<file path="src/rtl/fetch_stage.sv">
// Instruction-fetch stage: program counter, deferred-branch register and the
// IF/ID pipeline register. Drives a combinational ROM and hands the fetched
// word to decode together with its PC and an address-error flag.
module fetch_stage #(
  parameter logic [31:0] RESET_PC = 32'h0000_0000
) (
  input  logic        clk,
  input  logic        rst,
  input  logic        stall_if,
  input  logic        stall_id,
  input  logic        flush,
  input  logic [31:0] exc_pc,
  input  logic        branch_en,
  input  logic [31:0] branch_target,
  output logic        rom_en,
  output logic [31:0] rom_addr,
  input  logic [31:0] rom_inst,
  output logic [31:0] id_pc,
  output logic [31:0] id_inst,
  output logic        id_valid,
  output logic        id_adel
);

  logic [31:0] pc_q, pc_d;
  logic        ce_q, ce_d;
  logic        pend_v_q, pend_v_d;
  logic [31:0] pend_pc_q, pend_pc_d;
  logic [31:0] id_pc_q, id_pc_d;
  logic [31:0] id_inst_q, id_inst_d;
  logic        id_valid_q, id_valid_d;
  logic        id_adel_q, id_adel_d;

  logic        mis;
  logic [31:0] fw;
  logic        stall_pc;

  assign mis      = (pc_q[1:0] != 2'b00);
  assign fw       = mis ? 32'h0 : rom_inst;
  // A held IF/ID register must also hold the PC, otherwise an instruction is lost.
  assign stall_pc = stall_if | stall_id;

  assign rom_en   = ce_q & ~mis;
  assign rom_addr = pc_q;
  assign id_pc    = id_pc_q;
  assign id_inst  = id_inst_q;
  assign id_valid = id_valid_q;
  assign id_adel  = id_adel_q;

  // PC and deferred-branch next state; the PC only moves once fetch is enabled.
  always_comb begin
    pc_d      = pc_q;
    ce_d      = 1'b1;
    pend_v_d  = pend_v_q;
    pend_pc_d = pend_pc_q;
    if (ce_q) begin
      if (flush) begin
        pc_d     = exc_pc;
        pend_v_d = 1'b0;
      end else if (stall_pc) begin
        // Remember a branch resolved while stalled; the delay slot still sits in IF.
        if (branch_en) begin
          pend_v_d  = 1'b1;
          pend_pc_d = branch_target;
        end
      end else if (branch_en) begin
        pc_d     = branch_target;
        pend_v_d = 1'b0;
      end else if (pend_v_q) begin
        pc_d     = pend_pc_q;
        pend_v_d = 1'b0;
      end else begin
        pc_d = pc_q + 32'd4;
      end
    end
  end

  // IF/ID register next state: flush clears, stall_id freezes, stall_if bubbles.
  always_comb begin
    id_pc_d    = id_pc_q;
    id_inst_d  = id_inst_q;
    id_valid_d = id_valid_q;
    id_adel_d  = id_adel_q;
    if (flush) begin
      id_pc_d    = 32'h0;
      id_inst_d  = 32'h0;
      id_valid_d = 1'b0;
      id_adel_d  = 1'b0;
    end else if (stall_id) begin
      id_pc_d = id_pc_q;
    end else if (stall_if) begin
      id_inst_d  = 32'h0;
      id_valid_d = 1'b0;
      id_adel_d  = 1'b0;
    end else begin
      id_pc_d    = pc_q;
      id_inst_d  = fw;
      id_valid_d = ce_q;
      id_adel_d  = ce_q & mis;
    end
  end

  // State registers with asynchronous reset.
  always_ff @(posedge clk or posedge rst) begin
    if (rst) begin
      pc_q       <= RESET_PC;
      ce_q       <= 1'b0;
      pend_v_q   <= 1'b0;
      pend_pc_q  <= 32'h0;
      id_pc_q    <= 32'h0;
      id_inst_q  <= 32'h0;
      id_valid_q <= 1'b0;
      id_adel_q  <= 1'b0;
    end else begin
      pc_q       <= pc_d;
      ce_q       <= ce_d;
      pend_v_q   <= pend_v_d;
      pend_pc_q  <= pend_pc_d;
      id_pc_q    <= id_pc_d;
      id_inst_q  <= id_inst_d;
      id_valid_q <= id_valid_d;
      id_adel_q  <= id_adel_d;
    end
  end

endmodule

</file>
<file path="config.mk">
export PLATFORM = ihp-sg13g2
export DESIGN_NAME = fetch_stage
export DESIGN_NICKNAME = d
export VERILOG_FILES = /design/src/rtl/fetch_stage.sv
export SDC_FILE = /design/constraint.sdc
export NUM_CORES = 1
export LEC_CHECK = 0
export BUFFER_PORTS_ARGS = -buffer_cell sg13g2_buf_2
export CORE_MARGIN = 24
export CORE_UTILIZATION = 33
export DETAILED_ROUTE_END_ITERATION = 8
export SYNTH_ARGS = -nofsm -noshare
export SYNTH_HDL_FRONTEND = slang
export SYNTH_SLANG_ARGS = --single-unit
</file>
<file path="constraint.sdc">
create_clock -name clk -period 3.07 [get_ports clk]
set_input_delay 0.4605 -clock clk [delete_from_list [all_inputs] [get_ports clk]]
set_output_delay 0.4605 -clock clk [all_outputs]
set_load 0.02 [all_outputs]
</file>
# Word-level counts from Yosys, hierarchy flattened
# Cells that the tools add are included.
# W data, S select, Z words.
[word_totals] regBits=132 latch_bits=0 mem_bits_rw=0 rom_bits=0 elab_cells=43 memories=0
[op_classes] n_addsub=1 n_mul=0 div_mod_pow=0 magnitude_cmp=0 n_eq_ne=4 n_shift=0 n_mux=20 bitwise=5 n_reduce_logical=5
[op_table] op="$mux W32" count=11
[op_table] op="$add A32 B3 Y32 const B" count=1
[op_table] op="$mux W1" count=9
[op_table] op="$reduce_and A2 Y1" count=3
[op_table] op="$ne A2 B1 Y1 const B" count=2
[op_table] op="$reduce_and A4 Y1" count=1
[op_table] op="$ne A3 B3 Y1 const B" count=1
[op_table] op="$and A1 B1 Y1" count=2
[op_table] op="$ne A2 B2 Y1 const B" count=1
[op_table] op="$not A1 Y1" count=2
[op_table] op="$reduce_bool A2 Y1" count=1
[op_table] op="$or A1 B1 Y1" count=1

# Longest topological paths before layout
# Gate-level depths: netlist of run 1.
[depth] word_depth=5 mapped_depth=8 depth_no_buf=5

# Worst setup path before layout of run 1
# OpenSTA, ideal clock, no wires.
[synth_path] path_type="input-to-reg" start="input branch_en" end="register pend_pc_q[2]" setup_time_ps=122 arrival_time_ps=1358 t_required_ps=2948 slack_ps=1591 cell_stages=5 cell_sequence="buf_1 -> inv_1 -> nor4_2 -> buf_1 -> mux2_1"
[synth_between] elab_chain_len=1
[synth_lines] element="start: declaration" line="13" source="input logic branch_en,"
[synth_lines] element="$reduce_and A4 Y1 (no line)"
[synth_lines] element="end signal: assignment" line="117" source="pend_pc_q <= pend_pc_d;"
[synth_lines] element="end: declaration" line="27" source="logic [31:0] pend_pc_q, pend_pc_d;"
# No other way between the ends.
# A chain may end at the register's enable or synchronous reset.

# Worst setup path after layout of run 1
[layout_path] start="register pc_q[3], in the netlist rom_addr[3]" end="register pc_q[22], in the netlist rom_addr[22]"
[layout_between] elab_chain_len=5
[layout_lines] element="start: declaration" line="24" source="logic [31:0] pc_q, pc_d;"
[layout_lines] element="start signal: assignment" line="114" source="pc_q <= pc_d;"
[layout_lines] element="$add A32 B3 Y32" line="72" source="pc_d = pc_q + 32'd4;"
[layout_lines] element="$mux W32" line="68" source="end else if (pend_v_q) begin"
[layout_lines] element="$mux W32" line="65" source="end else if (branch_en) begin"
[layout_lines] element="$mux W32" line="59" source="end else if (stall_pc) begin"
[layout_lines] element="$mux W32" line="56" source="if (flush) begin"
# No other way between the ends. The select of a mux whose other input is x is not followed.

==> summary.md, run 1 <==
| Metric | Value |
|---|---|
| Status | finished with violations |
| Failing checks | max-fanout violations |
| Hold Crit Class | input pin to flip-flop |
| Metal2 wire length | 15230 µm |
| Overflow after GRT | 0 |
| CTS H-tree depth | 5 |
| Avg Vias per Cell | 6.211 |
| Synth area leaders | dfrbpq_1, a22oi_1, mux2_1, inv_1, o21ai_1 |
| Yosys reg bits | 132 |
| Share of cells above drive strength 1 | 26.85% |
| Well Taps | 0 |
| Area growth, synth to finish | 29.47% |
| Top cell type's share of synthesized area | 55.18% |
| # IOs | 201 |
| Min Tclk post-route | 1779 ps |
| Max Clk Rate | 562.1 MHz |
| WHS Path Cells | 3 |
| Largest net degree at the start of global routing | 17 |
| CTS-repair resized insts | 0 |
| Mapped Area | 11720 µm² |
| Actual slew at the worst max-slew pin | 497.9 ps |
| WL final | 31430 µm |
| CP Capture Type | flip-flop |
| CTS max path bufs | 3 |
| Dominant cell type by area after synthesis | dfrbpq_1 |
| Synth Instances | 675 |
| Syn_nets | 777 |
| Synth unique cells | 30 |
| Register area share after synthesis | 55.18% |
| Routability Congestion | 0.5668 |
| Hpwl dp | 25090 µm |
| Count leader, synth | dfrbpq_1 |
| Top_reg_cell synth | dfrbpq_1 |
| Finished Core Util | 43.55% |
| Initial antenna violation count | 0 |
| Most used cell, CP | nand4_1 |
| First-pass GRT wire length | 45350 µm |
| Initial core utilization | 33.64% |
| Clock-pin slew on the worst setup and hold paths | 20 ps |
| Final Max Tran Viols | 0 |
| Sequential share of power | 50.0% |
| N_diodes | 0 |
| CP max FO | 8 |
| Clock group share of total power | 40.0% |
| Final Hold Vio Count | 0 |
| RSZ-0062 raised after global routing | false |
| Cell leakage power | 1326 nW |
| Reg2Reg Depth | 6 |
| Slowest-stage cell, CP | nor4_2 |
| Final Cycle Share | 57.95% |
| I/O Buffers | 200 |
| Sum Neg Setup Slack | 0 ps |
| Syn Area/Cell | 17.37 µm² |
| # setup viols final | 0 |
| Final #Nets | 1057 |
| Startpoint types | flip-flop |
| CP max stage delay | 470 ps |
| CTS tree | done |
| DR iter-0 viols | 356 |
| Root Buffer | buf_8 |
| DRC Markers | 0 |
| DRT Pass-1 Iters | 4 |
| Combinational power share | 10.1% |
| Core Rows | 49 |
| Power density cells | 359.6 nW/µm² |
| Cts hold-fix bufs | 0 |
| CTS Buf Count | 49 |
| Commonest cells in the netlist | dfrbpq_1, a22oi_1, inv_1 |
| Switching part of the total | 19.88% |
| Clk sinks | 132 |
| Die Area | 55920 µm² |
| DR WL Metal4 | 498 µm |
| DIE WIDTH | 236.5 µm |
| DIE HEIGHT | 236.5 µm |
| Wirelength per Cell | 32.84 µm |
| Placed Cells | 904 |
| Overall routing resource usage | 7.275% |
| Fin cells | 957 |
| Max-Cap Viols | 0 |
| Fin Clk Skew | 3.821 ps |
| CP Class | flip-flop to flip-flop |
| WP data required | 3310 ps |
| DR WL Metal3 | 15680 µm |
| Yosys warning count | 1 |
| CP Cell Sequence | nand4_1 -> nor4_2 -> buf_1 -> nand4_1 -> a21o_1 -> o21ai_1 |
| Antenna Violating Nets Remaining | 0 |
| Worst-Skew Late Latency | 370 ps |
| Arr. time, crit path | 2020 ps |
| Worst IR Drop VDD | 4580 µV |
| Net Switching | 0.001085 W |
| Fill count | 2129 |
| P_int | 0.004371 W |
| Post-CTS Setup Inserts | 0 |
| Via Count | 5944 |
| Max-fanout violation count | 1 |
| Slew HR | 80.14% |
| Vias in the first global route | 6143 |
| Core area | 34850 µm² |
## metrics by stage
| stage | hold slack [ps] | setup slack, ps | power [W] | instance area (µm²) |
|---|---|---|---|---|
| floorplan | 299.0 | 145.9 | 0.003046 | 11720 |
| global placement | 272.9 | 1040 | 0.003287 | 13650 |
| detailed placement | 284.6 | 996.5 | 0.003296 | 13650 |
| CTS | 234.7 | 1275 | 0.005485 | 15180 |
| global route | 241.4 | 1132 | 0.005635 | 15180 |
| finish | 272.8 | 1291 | 0.005457 | 15180 |
## layout make-up
class	instances	area [µm²]	share of cell area, %
clock buffers	49	1504	9.910
clock inverters	4	21.77	0.1435
inverters	81	440.9	2.905
multi-input cells	404	4297	28.31
flip-flops and latches	132	6467	42.61
tie cells	1	7.258	0.04782
repair buffers	286	2440	16.08
## registers in the layout, indices dropped and copies added, names as in the netlist
register   flops
pend_pc_q     32
ce_q           1
id_pc         32
rom_addr      32
id_valid       1
id_inst       32
pend_v_q       1
id_adel        1
## critical path: cells and delay by family (launching register included)
kind / cells / cell delay, ps
AOI/OAI and AO/OA: 2 / 180
and+or+nand+nor: 3 / 940
buffers and inverters: 1 / 230
DFF: 1 / 290
## logic make-up (layout without fill, tap and decap cells)
family	after synthesis	in the layout	synth area share (%)
other	1	1	0.06193
buffers and inverters	138	420	8.128
muxes	34	34	5.264
AOI/OAI and AO/OA	189	189	17.03
DFF	132	132	55.18
and+or+nand+nor	181	181	14.34
## placed cells by master (no fill, tap or decap), drive strengths merged
cell	netlist	final
a21oi	31	31
nand3b	5	5
a22oi	89	89
nand3	37	37
nor3	7	7
nand4	15	15
or2	1	1
a221oi	20	20
a21o	4	4
inv	81	85
or4	3	3
nor2	40	40
and3	6	6
and2	11	11
nand2b	6	6
and4	2	2
mux2	34	34
tiehi	1	1
buf	57	335
dfrbpq	132	132
nor2b	8	8
or3	2	2
nand2	32	32
nor4	6	6
o21ai	45	45
## per-layer routing
metal / up-vias / GRT usage (%) / part of all wire, %
Metal5: - / 0 / 0.054
Metal1: 3070 / - / -
Metal3: 97 / 12.76 / 50
Metal2: 2771 / 16.72 / 48
Metal4: 6 / 0 / 1.6
## worst paths after layout
| path | from | to | slack [ps] |
|---|---|---|---|
| min reg2reg | id_adel$_DFFE_PP0P_ | id_adel$_DFFE_PP0P_ | 290 |
| min in group asynchronous | rst | id_inst[11]$_DFFE_PP0P_ | 580 |
| max reg2reg | rom_addr[3]$_DFFE_PP0P_ | rom_addr[22]$_DFFE_PP0P_ | 1290 |
| max in group asynchronous | rst | pend_pc_q[14]$_DFFE_PP0P_ | 1840 |
| max | rom_addr[3]$_DFFE_PP0P_ | rom_addr[22]$_DFFE_PP0P_ | 1290 |
| min | rom_inst[8] | id_inst[8]$_DFFE_PP0P_ | 270 |
## power by group through the flow
stage	registers [W]	logic (W)	clock network (W)
2_1_floorplan	0.00277	0.000277	0
3_3_place_gp	0.00274	0.000542	0
3_5_place_dp	0.00275	0.000549	0
4_1_cts	0.00273	0.000553	0.00220
5_1_grt	0.00275	0.000601	0.00228
6_report	0.00273	0.000549	0.00218
(Power assumes the default switching activity.)
==> run 2: changes to the inputs <==
Clock period 3.07 ns to 1.6 ns, I/O delays scaled along.
==> summary.md, run 2 (synthesized netlist as in run 1, its figures left out) <==
| Metric | Value |
|---|---|
| Fin Clk Skew | 7.405 ps (+3.584 ps) |
| Overflow after GRT | 0 (unchanged) |
| DR iter-0 viols | 415 (+17%) |
| Actual slew at the worst max-slew pin | 365.8 ps (-132.1 ps) |
| Post-CTS Setup Inserts | 0 (unchanged) |
| DRT Pass-1 Iters | 4 (unchanged) |
| Final Hold Vio Count | 0 (unchanged) |
| Slowest-stage cell, CP | nor4_2 |
| CP Capture Type | flip-flop |
| Routability Congestion | 0.5608 (-1.1%) |
| CP max stage delay | 380 ps (-90 ps) |
| DRC Markers | 0 (unchanged) |
| CTS tree | done |
| CTS-repair resized insts | 0 (unchanged) |
| Hold Crit Class | input pin to flip-flop |
| DIE HEIGHT | 236.5 µm (unchanged) |
| Final Max Tran Viols | 0 (unchanged) |
| # setup viols final | 0 (unchanged) |
| Die Area | 55920 µm² (unchanged) |
| N_diodes | 0 (unchanged) |
| Final #Nets | 1101 (+4.2%) |
| Initial core utilization | 33.64% (unchanged) |
| Cell leakage power | 1309 nW (-1.3%) |
| Area growth, synth to finish | 32.50% |
| Final Cycle Share | 90.80% (+33 points) |
| Overall routing resource usage | 7.469% (+0.19 points) |
| RSZ-0062 raised after global routing | false |
| Fill count | 2092 (-1.7%) |
| Root Buffer | buf_8 |
| Core area | 34850 µm² (unchanged) |
| Multi-input gate area | 4297 µm² (unchanged) |
| Antenna Violating Nets Remaining | 0 (unchanged) |
| CTS H-tree depth | 5 (unchanged) |
| Arr. time, crit path | 1690 ps (-330 ps) |
| Commonest non-fill, non-tap cell in the layout | buf_2 |
| Initial antenna violation count | 0 (unchanged) |
| CTS Buf Count | 49 (unchanged) |
| Avg Vias per Cell | 6.087 (-2.0%) |
| WL final | 31990 µm (+1.8%) |
| Largest net degree at the start of global routing | 17 (unchanged) |
| Min Tclk post-route | 1453 ps (-326.3 ps) |
| Failing checks | max-fanout violations |
| Max Clk Rate | 688.3 MHz (+22%) |
| Max-Cap Viols | 0 (unchanged) |
| Clock-pin slew on the worst setup and hold paths | 20 ps (about the same) |
| CP max FO | 6 (-2) |
| Most used cell, CP | nand4_1 |
| First-pass GRT wire length | 46480 µm (+2.5%) |
| Vias in the first global route | 6474 (+5.4%) |
| Clk sinks | 132 (unchanged) |
| Well Taps | 0 (unchanged) |
| Most frequent cells in the layout | buf_2, dfrbpq_1, buf_1 |
| FF-to-FF setup slack | 150 ps (-1140 ps) |
| Worst-Skew Late Latency | 370 ps (about the same) |
| Power density cells | 676.2 nW/µm² (+88%) |
| Core Rows | 49 (unchanged) |
| Share of cells above drive strength 1 | 27.17% (+0.32 points) |
| DIE WIDTH | 236.5 µm (unchanged) |
| Sum Neg Setup Slack | 0 ps (unchanged) |
| Startpoint types | flip-flop |
| CTS max path bufs | 3 (unchanged) |
| Worst IR Drop VDD | 22090 µV (+380%) |
| Hpwl dp | 26060 µm (+3.9%) |
| Slew HR | 85.41% (+5.3 points) |
| I/O Buffers | 200 (unchanged) |
| CP Cell Sequence | nand4_1 -> nor4_2 -> buf_1 -> nand4_1 -> a21o_1 -> o21ai_1 |
| Cts hold-fix bufs | 0 (unchanged) |
| Max-fanout violation count | 1 (unchanged) |
| CP Class | flip-flop to flip-flop |
| Reg area | 6467 µm² (unchanged) |
| Status | finished with violations |
| # IOs | 201 (unchanged) |
| Wirelength per Cell | 31.96 µm (-2.7%) |
| Worst hold slack | 53.07 ps (-219.7 ps) |
| Via Count | 6093 (+2.5%) |
| WP data required | 1840 ps (-1470 ps) |
run 2: worst paths after layout:
check / from / to / depth (start not counted)
worst max register to register: rom_addr[9]$_DFFE_PP0P_ / rom_addr[22]$_DFFE_PP0P_ / 6
worst max-delay path: rom_addr[9]$_DFFE_PP0P_ / rom_addr[22]$_DFFE_PP0P_ / 6
max in group asynchronous: rst / pend_pc_q[27]$_DFFE_PP0P_ / 4
min in group asynchronous: rst / id_inst[28]$_DFFE_PP0P_ / 2
worst min-delay path: rom_inst[0] / id_inst[0]$_DFFE_PP0P_ / 3
worst min register to register: id_adel$_DFFE_PP0P_ / id_adel$_DFFE_PP0P_ / 2
run 2: metal layers:
metal,wire [µm],vias up,GRT usage (%)
Metal4,936,0,0.03928
Metal1,-,3161,-
Metal3,15880,117,13.21
Metal5,0,-,0
Metal2,15170,2815,16.98
run 2: area by class of cell:
| class | count | share of cell area [%] |
|---|---|---|
| Clock buffer | 49 | 9.683 |
| Clock inverter | 4 | 0.1402 |
| Inverter | 81 | 2.873 |
| Multi-Input combinational cell | 404 | 27.66 |
| Sequential cell | 132 | 41.63 |
| Tie cell | 1 | 0.04672 |
| Timing Repair Buffer | 330 | 17.97 |
run 2: power by group:
part | internal [W] | switching (W)
logic | 0.000476 | 0.000674
registers | 0.00497 | 0.000209
clock network | 0.00297 | 0.00120
total | 0.00841 | 0.00209
run 2: stage by stage:
stage               power [W]  std cells  setup slack [ps]  utilization [%]  area (µm²)
floorplan            0.005818        675             182.1                -       11730
global placement     0.006351        948             217.7            40.19       14010
detailed placement   0.006371        948             169.4            40.19       14010
CTS                   0.01055       1001             159.9            44.57       15530
global route          0.01085       1001             56.21            44.57       15530
finish                0.01050       1001             147.2            44.57       15530
run 2: worst max-delay path, delay by kind of cell (launching register included):
kind,cells,cell delay [ps]
compound gates,2,180
buf+inv,1,200
flops,1,220
simple gates,3,730
==> run 3: changes to the inputs <==
Settings changed: CELL_PAD_IN_SITES_DETAIL_PLACEMENT from default to 1, CELL_PAD_IN_SITES_GLOBAL_PLACEMENT from default to 1, PLACE_DENSITY_LB_ADDON from default to 0.1.
==> summary.md, run 3 (synthesized netlist as in run 1, its figures left out) <==
| Metric | Value |
|---|---|
| CP max stage delay | 250 ps (-130 ps) |
| WP data required | 1850 ps (about the same) |
| Status | finished with violations |
| # setup viols final | 0 (unchanged) |
| Max Clk Rate | 650.6 MHz (-5.5%) |
| Min Tclk post-route | 1537 ps (+84.32 ps) |
| CTS max path bufs | 3 (unchanged) |
| Placed cell areas | 14010 µm² (about the same) |
| Final Cycle Share | 96.07% (+5.3 points) |
| CTS-repair resized insts | 0 (unchanged) |
| Arr. time, crit path | 1780 ps (+90 ps) |
| Final Max Tran Viols | 0 (unchanged) |
| Hpwl dp | 28260 µm (+8.5%) |
| Via Count | 6231 (+2.3%) |
| Startpoint types | flip-flop |
| CP Capture Type | flip-flop |
| Core Rows | 49 (unchanged) |
| Avg Vias per Cell | 6.288 (+3.3%) |
| Vias in the first global route | 6894 (+6.5%) |
| Placed Cells | 935 (-1.4%) |
| Final #Nets | 1091 (-0.91%) |
| Antenna Violating Nets Remaining | 0 (unchanged) |
| Initial core utilization | 33.64% (unchanged) |
| FF-to-FF setup slack | 60 ps (-80 ps) |
| Worst hold slack | 47.85 ps (-5.218 ps) |
| Commonest non-fill, non-tap cell in the layout | buf_2 |
| N_diodes | 0 (unchanged) |
| I/O Buffers | 200 (unchanged) |
| Worst IR Drop VDD | 12750 µV (-42%) |
| Root Buffer | buf_8 |
| CP max FO | 7 (+1) |
| Wirelength per Cell | 35.53 µm (+11%) |
| Slew HR | 86.98% (+1.6 points) |
| CP Cell Sequence | nand4_1 -> buf_1 -> nor4_2 -> buf_8 -> buf_1 -> nand4_1 -> a21o_1 -> o21ai_1 |
| Fin cells | 991 (-1.0%) |
| Share of cells above drive strength 1 | 27.75% (+0.58 points) |
| Sum Neg Setup Slack | 0 ps (unchanged) |
| Core area | 34850 µm² (unchanged) |
| Largest net degree at the start of global routing | 17 (unchanged) |
| DIE WIDTH | 236.5 µm (unchanged) |
| Routability Congestion | 0.5759 (+2.7%) |
| Overflow after GRT | 0 (unchanged) |
| Well Taps | 0 (unchanged) |
| Layout Cell Area excl Fill | 15590 µm² (+0.34%) |
| Crit. Startpoint | rom_addr[6]$_DFFE_PP0P_ |
| RSZ-0062 raised after global routing | false |
| Actual slew at the worst max-slew pin | 326.5 ps (-39.31 ps) |
| Cts hold-fix bufs | 0 (unchanged) |
| Min-delay src | rom_inst[7] |
| Worst-Skew Late Latency | 380 ps (about the same) |
| Fin Clk Skew | 22.47 ps (+15.06 ps) |
| DR iter-0 viols | 305 (-27%) |
| # IOs | 201 (unchanged) |
| CTS tree | done |
| Slowest-stage cell, CP | dfrbpq_1 |
| Cell leakage power | 1222 nW (-6.6%) |
| CTS H-tree depth | 5 (unchanged) |
| DRC Markers | 0 (unchanged) |
| Post-CTS Setup Inserts | 0 (unchanged) |
| Most frequent cells in the layout | buf_2, dfrbpq_1, buf_1 |
| Final Hold Vio Count | 0 (unchanged) |
| CTS Buf Count | 49 (unchanged) |
| Overall routing resource usage | 8.271% (+0.80 points) |
| First-pass GRT wire length | 52290 µm (+13%) |
| Power density cells | 677.2 nW/µm² (+0.15%) |
| Max-Cap Viols | 0 (unchanged) |
| DIE HEIGHT | 236.5 µm (unchanged) |
| Hold Crit Class | input pin to flip-flop |
| Worst r2r src | rom_addr[6]$_DFFE_PP0P_ |
| Area growth, synth to finish | 32.95% |
| Clock-pin slew on the worst setup and hold paths | 30 ps (about the same) |
| Max-fanout violation count | 1 (unchanged) |
| Initial antenna violation count | 0 (unchanged) |
| WL final | 35210 µm (+10%) |
| DRT Pass-1 Iters | 4 (unchanged) |
| Failing checks | max-fanout violations |
| CP Class | flip-flop to flip-flop |
| Clk sinks | 132 (unchanged) |
| Die Area | 55920 µm² (unchanged) |
run 3: changes by cell type in the layout (fill, tap and decap cells not counted):
cell	previous run	this run
dlygate4sd3_1	0	3
buf_1	115	99
buf_2	214	210
buf_8	33	39
buf_4	1	2
run 3: routing by layer:
metal	track usage, %	wire, µm	vias to the layer above
Metal1	-	-	3150
Metal2	20.18	18820	3038
Metal4	0	173	0
Metal5	0	0	-
Metal3	13.58	16210	43
run 3: where the power goes:
part / internal, W / switching, W / total (W)
registers: 0.00497 / 0.000233 / 0.00521
logic: 0.000481 / 0.000657 / 0.00114
clock network: 0.00297 / 0.00124 / 0.00421
total: 0.00842 / 0.00213 / 0.0106
run 3: path summary, 6_finish.rpt:
path,end,depth (start not counted)
max in group asynchronous,id_pc[6]$_DFFE_PP0P_,4
min,id_inst[7]$_DFFE_PP0P_,3
max reg2reg,rom_addr[22]$_DFFE_PP0P_,8
max,rom_addr[22]$_DFFE_PP0P_,8
min reg2reg,id_adel$_DFFE_PP0P_,2
min in group asynchronous,id_pc[23]$_DFFE_PP0P_,3
run 3: layout make-up:
type / count / area (µm²)
Tie cell: 1 / 7.258
Clock buffer: 49 / 1504
Multi-Input combinational cell: 404 / 4297
Inverter: 81 / 446.3
Clock inverter: 4 / 21.77
Timing Repair Buffer: 320 / 2843
Fill cell: 2394 / 19270
Sequential cell: 132 / 6467
run 3: critical path, delay by kind of cell (launching register included):
| kind | cells | cell delay, ps |
|---|---|---|
| AO/OA/AOI/OAI | 2 | 200 |
| buffers and inverters | 3 | 410 |
| flip-flops | 1 | 250 |
| AND/OR/NAND/NOR | 3 | 540 |
run 3: stage by stage:
| stage | setup WS, ps | utilization [%] | power, W |
|---|---|---|---|
| after floorplan | 182.1 | - | 0.005818 |
| after global placement | 110.4 | 40.20 | 0.006344 |
| after detailed placement | 55.79 | 40.20 | 0.006386 |
| after CTS | 62.59 | 44.58 | 0.01062 |
| after global routing | 6.970 | 44.72 | 0.01093 |
| final | 62.87 | 44.72 | 0.01056 |
